==> config.mk <==
export PLATFORM = ihp-sg13g2
export DESIGN_NAME = seven_segment
export DESIGN_NICKNAME = d
export VERILOG_FILES = /design/src/rtl/seven_segment.sv
export SDC_FILE = /design/constraint.sdc
export NUM_CORES = 1
export LEC_CHECK = 0
export ABC_AREA = 1
export ABC_CLOCK_PERIOD_IN_PS = 2000
export BUFFER_PORTS_ARGS = -buffer_cell sg13g2_buf_2
export CAP_MARGIN = 20
export CORE_ASPECT_RATIO = 1.2
export CORE_MARGIN = 20
export CORE_UTILIZATION = 52
export CTS_CLUSTER_SIZE = 6
export DETAILED_ROUTE_END_ITERATION = 10
export PLACE_DENSITY = 0.81
export RECOVER_POWER = 50
export SLEW_MARGIN = 0
export SYNTH_ARGS = -nofsm -noshare
export SYNTH_HDL_FRONTEND = slang
export SYNTH_SLANG_ARGS = --single-unit
==> constraint.sdc <==
create_clock -name clk -period 2 [get_ports clk]
set_input_delay 0.1 -clock clk [delete_from_list [all_inputs] [get_ports clk]]
set_output_delay 0.1 -clock clk [all_outputs]
set_load 0.02 [all_outputs]
==> src/rtl/seven_segment.sv <==
// Time-multiplexed common-anode seven-segment driver: scans one digit per
// INTERVAL cycles and decodes its hex nibble to active-low cathodes with DP.
module seven_segment #(
  parameter int NUM_SEGMENTS = 8,
  parameter int CLK_PER      = 10,
  parameter int REFR_RATE    = 1000
) (
  input  logic                             clk,
  input  logic                             reset,
  input  logic [NUM_SEGMENTS-1:0][3:0]     encoded,
  input  logic [NUM_SEGMENTS-1:0]          digit_point,
  output logic [NUM_SEGMENTS-1:0]          anode,
  output logic [7:0]                       cathode
);

  localparam int INTERVAL_RAW = 1_000_000_000 / (CLK_PER * REFR_RATE);
  localparam int INTERVAL     = (INTERVAL_RAW < 1) ? 1 : INTERVAL_RAW;
  localparam int CNT_W        = $clog2(INTERVAL + 1);
  localparam int IDX_W        = (NUM_SEGMENTS > 1) ? $clog2(NUM_SEGMENTS) : 1;

  logic [CNT_W-1:0]        cnt_q, cnt_d;
  logic [IDX_W-1:0]        idx_q, idx_d;
  logic [NUM_SEGMENTS-1:0] anode_q, anode_d;
  logic [7:0]              cathode_q, cathode_d;

  function automatic logic [6:0] seg7(input logic [3:0] nib);
    logic [6:0] s;
    case (nib)
      4'h0: s = 7'h40;
      4'h1: s = 7'h79;
      4'h2: s = 7'h24;
      4'h3: s = 7'h30;
      4'h4: s = 7'h19;
      4'h5: s = 7'h12;
      4'h6: s = 7'h02;
      4'h7: s = 7'h78;
      4'h8: s = 7'h00;
      4'h9: s = 7'h10;
      4'hA: s = 7'h08;
      4'hB: s = 7'h03;
      4'hC: s = 7'h46;
      4'hD: s = 7'h21;
      4'hE: s = 7'h06;
      4'hF: s = 7'h0E;
      default: s = 7'h7F;
    endcase
    return s;
  endfunction

  always_comb begin
    cnt_d = cnt_q + CNT_W'(1);
    idx_d = idx_q;
    if (cnt_q == CNT_W'(INTERVAL - 1)) begin
      cnt_d = '0;
      if (idx_q == IDX_W'(NUM_SEGMENTS - 1)) idx_d = '0;
      else                                   idx_d = idx_q + IDX_W'(1);
    end
    // Outputs come from the current index so anode and cathode always agree.
    anode_d = '1;
    for (int i = 0; i < NUM_SEGMENTS; i++) begin
      anode_d[i] = (idx_q != IDX_W'(i));
    end
    cathode_d = {digit_point[idx_q], seg7(encoded[idx_q])};
  end

  always_ff @(posedge clk or posedge reset) begin
    if (reset) begin
      cnt_q     <= '0;
      idx_q     <= '0;
      anode_q   <= '1;
      cathode_q <= 8'hFF;
    end else begin
      cnt_q     <= cnt_d;
      idx_q     <= idx_d;
      anode_q   <= anode_d;
      cathode_q <= cathode_d;
    end
  end

  assign anode   = anode_q;
  assign cathode = cathode_q;

endmodule

Word level (Yosys, flattened, before mapping):

Memories as Yosys holds them, arrays and structs flattened. A register that Yosys moved wholly into a read port is not among the register bits.
Index checks and enable logic that the tools add are counted.

* register bits after elaboration: 36
* ROM bits: 112
* bits of input ports: 42
* logic and storage cells: 24
* memories: 1

* add/subtract/negate cells: 2
* $lt $le $gt $ge: 1
* equality and inequality tests: 9
* muxes and demuxes: 6
* reduce and logical (&&, ||, !) cells: 1

Memories
* (name not given): depth 16, width 7, read ports 1, clocked after Yosys merged registers in 1, write ports 0, RTL line 28 `case (nib)`

Operators by type and width (number)
* $add A17 B1 Y17 const B: 1
* $eq A17 B17 Y1 const B: 1
* $mux W17: 1
* $bmux W4 S3: 1
* $ne A3 B3 Y1 const B: 4
* $ne A3 B2 Y1 const B: 2
* $lt A3 B4 Y1 const B: 1
* $mux W4: 1
* $add A3 B1 Y3 const B: 1
* $bmux W1 S3: 1
* $eq A3 B3 Y1 const B: 1
* $mux W3: 1
* $ne A3 B1 Y1 const B: 1
* $reduce_bool A3 Y1: 1
* $mux W1: 1

Longest topological paths before layout:

Gate-level depths: netlist (run 1).

* word-level depth: 2
* gate-level depth with buffers: 12
* mapped depth without buffers: 12

Least setup slack after synthesis (run 1):

No wires, ideal clock.

* path kind: register to register
* from: reg cnt_q[0]
* to: reg cnt_q[16]
* setup time: 0.119 ns
* data arrival time: 1.300 ns
* path slack: 0.581 ns
* cell stages (with the launch flop): 10
* buffers on the path: 0
* period minus slack after synthesis: 1.419 ns
* path through: dfrbpq_1 -> nand2_2 -> nor3_2 -> nand4_1 -> nor3_2 -> nand4_1 -> nor3_2 -> nand2_2 -> nand2b_2 -> nor2b_2

* longest elaborated chain between the ends: 2
* elaborated cells between the ends (all ways): 3
* those cells by class: 1 x add/sub; 1 x eq/ne; 1 x mux

RTL lines
* from (decl): RTL line 21 `logic [CNT_W-1:0] cnt_q, cnt_d;`
* from (signal assigned): RTL line 73 `cnt_q <= cnt_d;`
* $add A17 B1 Y17 or $eq A17 B17 Y1 (tied branches): RTL line 51, 53
* $mux W17 (*): RTL line 53 `if (cnt_q == CNT_W'(INTERVAL - 1)) begin`
* named net cnt_d[16]: RTL line 21

Mark *: on every way through the listed nets, which the timed path passes. The rest lies on a longest branch.
A chain may end at the register's enable or synchronous reset.

Worst setup path in the final report (run 1):

Same ends and word-level chain as after synthesis.

==> results of run 1 <==
[how the worst max path moves through the flow]
stage / slack [ns] / cells past startpoint / endpoint / from
floorplan: 0.58 / 9 / cnt_q[16] / cnt_q[0]
global placement: 0.47 / 9 / cnt_q[16] / cnt_q[0]
detailed placement: 0.38 / 9 / cnt_q[16] / cnt_q[1]
CTS: 0.37 / 9 / cnt_q[16] / cnt_q[1]
global route: 0.17 / 9 / cnt_q[16] / cnt_q[0]
finish: 0.30 / 9 / cnt_q[16] / cnt_q[0]
[per-stage QoR]
stage | hold slack [ns] | cell area (um2) | utilization, %
floorplan | 0.250 | 3240 | -
global placement | 0.269 | 3810 | 64.1
detailed placement | 0.275 | 3810 | 64.1
CTS | 0.0914 | 3960 | 66.7
global route | 0.104 | 3930 | 66.1
finish | 0.101 | 3930 | 66.1
[where the power goes]
| part | switching (mW) | internal [mW] | total (mW) |
|---|---|---|---|
| logic | 0.0423 | 0.0370 | 0.0793 |
| clock network | 0.160 | 0.171 | 0.330 |
| registers | 0.00188 | 0.966 | 0.968 |
| total | 0.204 | 1.17 | 1.38 |
[routing by layer]
layer	vias up	GRT usage, %	share of wire, %
Metal1	861	-	-
Metal2	693	17.2	51
Metal3	52	10.2	45
Metal4	0	0.104	3.9
Metal5	-	0	0
[sequential cells by signal (all words and copies together), names as in the netlist]
signal	count
anode	8
cathode	8
cnt_q	17
idx_q	3
[logic make-up (layout without fill, tap and decap cells)]
logic type,after synthesis,in the layout,synth area share [%]
xor gates and xnor gates,9,9,4.03
muxes,1,1,0.559
AOI/OAI and AO/OA,33,33,10.6
DFF,36,36,54.4
and+or+nand+nor,86,86,22.5
buffers and inverters,46,123,7.94
[cells in the final DEF, fill, tap and decap left out, types with 2 or more instances in the layout]
cell,Yosys,routed
dfrbpq_1,36,36
inv_1,42,46
xor2_1,2,2
a21oi_1,9,9
nor2b_1,4,4
nand3_1,11,11
buf_1,4,27
o21ai_1,5,5
nor2_1,27,27
buf_2,0,41
buf_4,0,9
nand2_1,26,27
nand4_1,2,2
nor3_1,5,5
xnor2_1,7,7
a22oi_1,16,16
nor3_2,3,3
nor4_1,2,2
a221oi_1,3,3
[worst min-delay path: stages]
cell and delay [ns]:
buf_2 0.05, a221oi_1 0.06, nand2_1 0.04, nand2_1 0.04
[cell type report]
type                            instances  area, um2  area share, %
Sequential cell                        36       1760           44.9
Timing Repair Buffer                   68        568           14.4
Clock buffer                            9        131           3.32
Clock inverter                          4       21.8          0.554
Multi-Input combinational cell        129       1220           31.0
Inverter                               42        229           5.81
==> metrics, run 1 <==
critical path buffer and inverter count=0; skew final=0.00585 ns; P_leak=147 nW; Initial Utilization=54.5%; antenna cell count=0; min-delay src=digit_point[1]; vias in the first global route=1606; Worst R2R End=cnt_q[16]; post-place setup slack=0.378 ns; RD Place Congestion=0.624; Post-Place Cells=275; initial antenna violation count=0; Worst Hold Path EP=cathode[7]; Worst Reg-to-Reg Cells=9; critical-path maximum fanout=7; final non-filler cell total=288; HPWL after DPL=5140 um; worst ir drop on vdd=2970 uV; Core Area=5950 um2; area delta synth->final=21.2%; share of post-route cells with drive strength above 1=19.4%; Worst EP required=2.10 ns; tap cell count=0; cell taking the most area after synthesis=dfrbpq_1; maxcap violations=0; die area=14200 um2; syn nets=253; width of the die=112 um; setup violators final=0; Via density=5.58; Worst-Margin Slew=0.311 ns; First-pass DRT Iterations=4; worst path cell trace=nand2_1 -> nor3_2 -> nand4_1 -> nor3_2 -> nand4_1 -> nor3_2 -> nand2_2 -> nand2b_2 -> nor2b_2; WHS Path Cells=4; CP most frequent cell=nor3_2; flops & latches, synth=36; HP Class=in2reg; # H-tree levels=3; most common flop cell mapped by yosys=dfrbpq_1; clk sinks=36; status=completed; worst rel slew slack=87.6%; Critical Path Slowest Stage Cell=nand4_1; Seq/Total Area, Yosys=54.4%; syn avg cell area=15.4 um2; final worst setup slack=0.298 ns; Vias=1606; first-pass GRT wire length=10100 um; Slew Viols, Final=0; num rows=22; routed wire length=6330 um; Critical Path AT=1.80 ns; crit-path max cell delay=0.26 ns; Pwr Total=1.38 mW; post-CTS resize count=0; DRT iter0 DRCs=68; PD cells=350 nW/um2; Die H=127 um; Mapped Area=3240 um2; Final ANT Viol Nets=0; Clk Tree Root Cell=buf_4; fmax=0.587 GHz; top post-synthesis cells by area=dfrbpq_1 (54%), inv_1 (7.0%), nor2_1 (6.0%); max-fanout violation count=0; DRC viols=0; min Tclk post-route=1.70 ns; unrepaired setup endpoints after global routing=false; clk buf depth=2; Post-synth top cells=inv_1 (42), dfrbpq_1 (36), nor2_1 (27); Synth cell types=23; critical path type=reg2reg; Fin. Hold Viols=0; Metal4 WL=247 um; DR WL Metal3=2860 um; start of the worst register-to-register path=cnt_q[0]; Yosys warning count=2; fin crit share=85.1%; clock latency on the worst-skew pair=0.22 ns; Metal2 WL=3220 um; hold bufs inserted after CTS=0; R2R Setup Slk=0.30 ns; most frequent cell after synthesis=inv_1; GRT Total Usage=6.65%; Yosys top cell area share=54.4%; fillers=294; setup bufs post-CTS=0; wire length per cell=22.0 um; CTS tree=done; Largest delay share family, worst path=simple AND/OR/NAND/NOR gates; startpoint types=register; CP Capture Type=register; nets@finish=328; GRT overflow=0; Setup TNS=0 ns; number of buffers created by CTS=9; input/output buffers=57; CTS clk-pin slew, worst paths=0.04 ns; Post-Syn Instances=211; largest net degree at the start of global routing=9; IO Count=58
No activity file was read; power rests on OpenSTA's default activity.
==> run 2, diff against run 1 <==
Settings changed: CORE_UTILIZATION 52 to 35, PLACE_DENSITY 0.81 to default, REMOVE_ABC_BUFFERS from default to 1, SETUP_SLACK_MARGIN from default to 0.05.
==> run 2 against run 1 <==
Effect of this change: register-to-register slack about the same; non-clock buffer count unchanged; first-iteration DRC count decreased by 34%; via count fell by 7.2%; power decreased by 0.56%; maximum frequency grew 0.36%; sequential share of layout area is the same; global-route usage shrank 1.9 points; worst hold slack worse by 0.0021 ns; wire length fell by 3.7%; setup slack improved by 0.0061 ns; flip-flop and latch count did not move.
==> metrics, run 2 (synthesis gave the netlist of run 1 again) <==
input/output buffers=57 (unchanged); fin crit share=84.8% (-0.30 points); final non-filler cell total=288 (unchanged); clk sinks=36 (unchanged); Post-Place Cells=275 (unchanged); PD cells=348 nW/um2 (-0.56%); vias in the first global route=1565 (-2.6%); area of the multi-input gates=1220 um2 (unchanged); Worst EP required=2.10 ns (about the same); worst rel slew slack=87.4% (-0.20 points); post-place instance area=3810 um2 (unchanged); clk buf depth=2 (unchanged); Initial Utilization=36.4% (-18 points); commonest non-fill, non-tap cell in the layout=inv_1; first-pass GRT wire length=9650 um (-4.0%); worst hold slack=0.0988 ns (-0.00207 ns); critical-path maximum fanout=7 (unchanged); area delta synth->final=21.2% (unchanged); DRT iter0 DRCs=45 (-34%); routed wire length=6100 um (-3.7%); # H-tree levels=3 (unchanged); number of buffers created by CTS=9 (unchanged); Core Area=8920 um2 (+50%); HP Class=in2reg; Critical Path Start=cnt_q[0]; die area=18600 um2 (+31%); GRT Total Usage=4.72% (-1.9 points); Vias=1490 (-7.2%); GRT overflow=0 (unchanged); wire length per cell=21.2 um (-3.7%); fmax=0.589 GHz (+0.36%); Worst-Margin Slew=0.316 ns (+0.00504 ns); Pwr Total=1.37 mW (-0.56%); setup bufs post-CTS=0 (unchanged); share of post-route cells with drive strength above 1=19.4% (unchanged); DRC viols=0 (unchanged); max-fanout violation count=0 (unchanged); nets@finish=328 (unchanged); clock latency on the worst-skew pair=0.22 ns (about the same); setup violators final=0 (unchanged); unrepaired setup endpoints after global routing=false; Via density=5.17 (-7.2%); antenna cell count=0 (unchanged); Die H=145 um (+15%); critical path type=reg2reg; Clk Tree Root Cell=buf_4; CP Capture Type=register; First-pass DRT Iterations=4 (unchanged); Fin. Hold Viols=0 (unchanged); HPWL after DPL=5000 um (-2.8%); most frequent cells in the layout=inv_1 (46), buf_2 (41), dfrbpq_1 (36); CTS clk-pin slew, worst paths=0.04 ns (about the same); Slew Viols, Final=0 (unchanged); min Tclk post-route=1.70 ns (-0.00610 ns); P_leak=323 nW (+120%); worst ir drop on vdd=1110 uV (-62%); IO Count=58 (unchanged); Top reg by flops=cnt_q; num rows=27 (+23%); Sequential Area=1760 um2 (unchanged); hold bufs inserted after CTS=0 (unchanged); Final ANT Viol Nets=0 (unchanged); CTS tree=done; startpoint types=register; status=completed; tap cell count=0 (unchanged); post-CTS resize count=0 (unchanged); initial antenna violation count=0 (unchanged); RD Place Congestion=0.582 (-6.8%); skew final=0.00367 ns (-0.00218 ns); max FFs per register=17 (unchanged); final instance area=3930 um2 (unchanged); maxcap violations=0 (unchanged); Critical Path AT=1.80 ns (about the same); largest net degree at the start of global routing=9 (unchanged); width of the die=128 um (+14%); min-delay src=digit_point[3]; Setup TNS=0 ns (unchanged); start of the worst register-to-register path=cnt_q[0]; fillers=573 (+95%)
## run 2: critical path, cell delays in order (launching register included)
cell and delay, ns:
dfrbpq_1 0.21, nand2_1 0.13, nor3_2 0.16, nand4_1 0.19, nor3_2 0.22, nand4_1 0.28
nor3_2 0.18, nand2_2 0.09, nand2b_2 0.04, nor2b_2 0.09
## run 2: routing by layer
metal	GRT usage, %	up-vias	wire length (um)
Metal3	7.62	4	2780
Metal5	0	-	0
Metal2	11.7	620	3310
Metal4	0	0	7
Metal1	-	866	-
## run 2: per-stage QoR
step	setup WS, ns	util, %
after floorplan	0.581	-
after global placement	0.474	42.8
after detailed placement	0.373	42.8
after CTS	0.356	44.5
after global routing	0.156	44.1
final	0.304	44.1
## run 2: layout make-up
| class | instances | area share, % |
|---|---|---|
| timing repair buffer | 68 | 14.4 |
| clock buffer | 9 | 3.32 |
| inverter | 42 | 5.81 |
| clock inverter | 4 | 0.554 |
| multi-input combinational | 129 | 31.0 |
| sequential | 36 | 44.9 |
## run 2: worst paths after layout
check | depth (start not counted) | slack (ns) | to
worst max register to register | 9 | 0.30 | cnt_q[16]
worst min register to register | 1 | 0.27 | cnt_q[1]
min in group asynchronous | 2 | 0.20 | cathode[2]
max in group asynchronous | 4 | 1.30 | anode[7]
worst min-delay path | 4 | 0.1 | cathode[7]
worst max-delay path | 9 | 0.30 | cnt_q[16]
## run 2: power by group
| group | internal [mW] | switching, mW |
|---|---|---|
| Sequential | 0.966 | 0.00175 |
| Clock | 0.170 | 0.151 |
| Combinational | 0.0372 | 0.0423 |
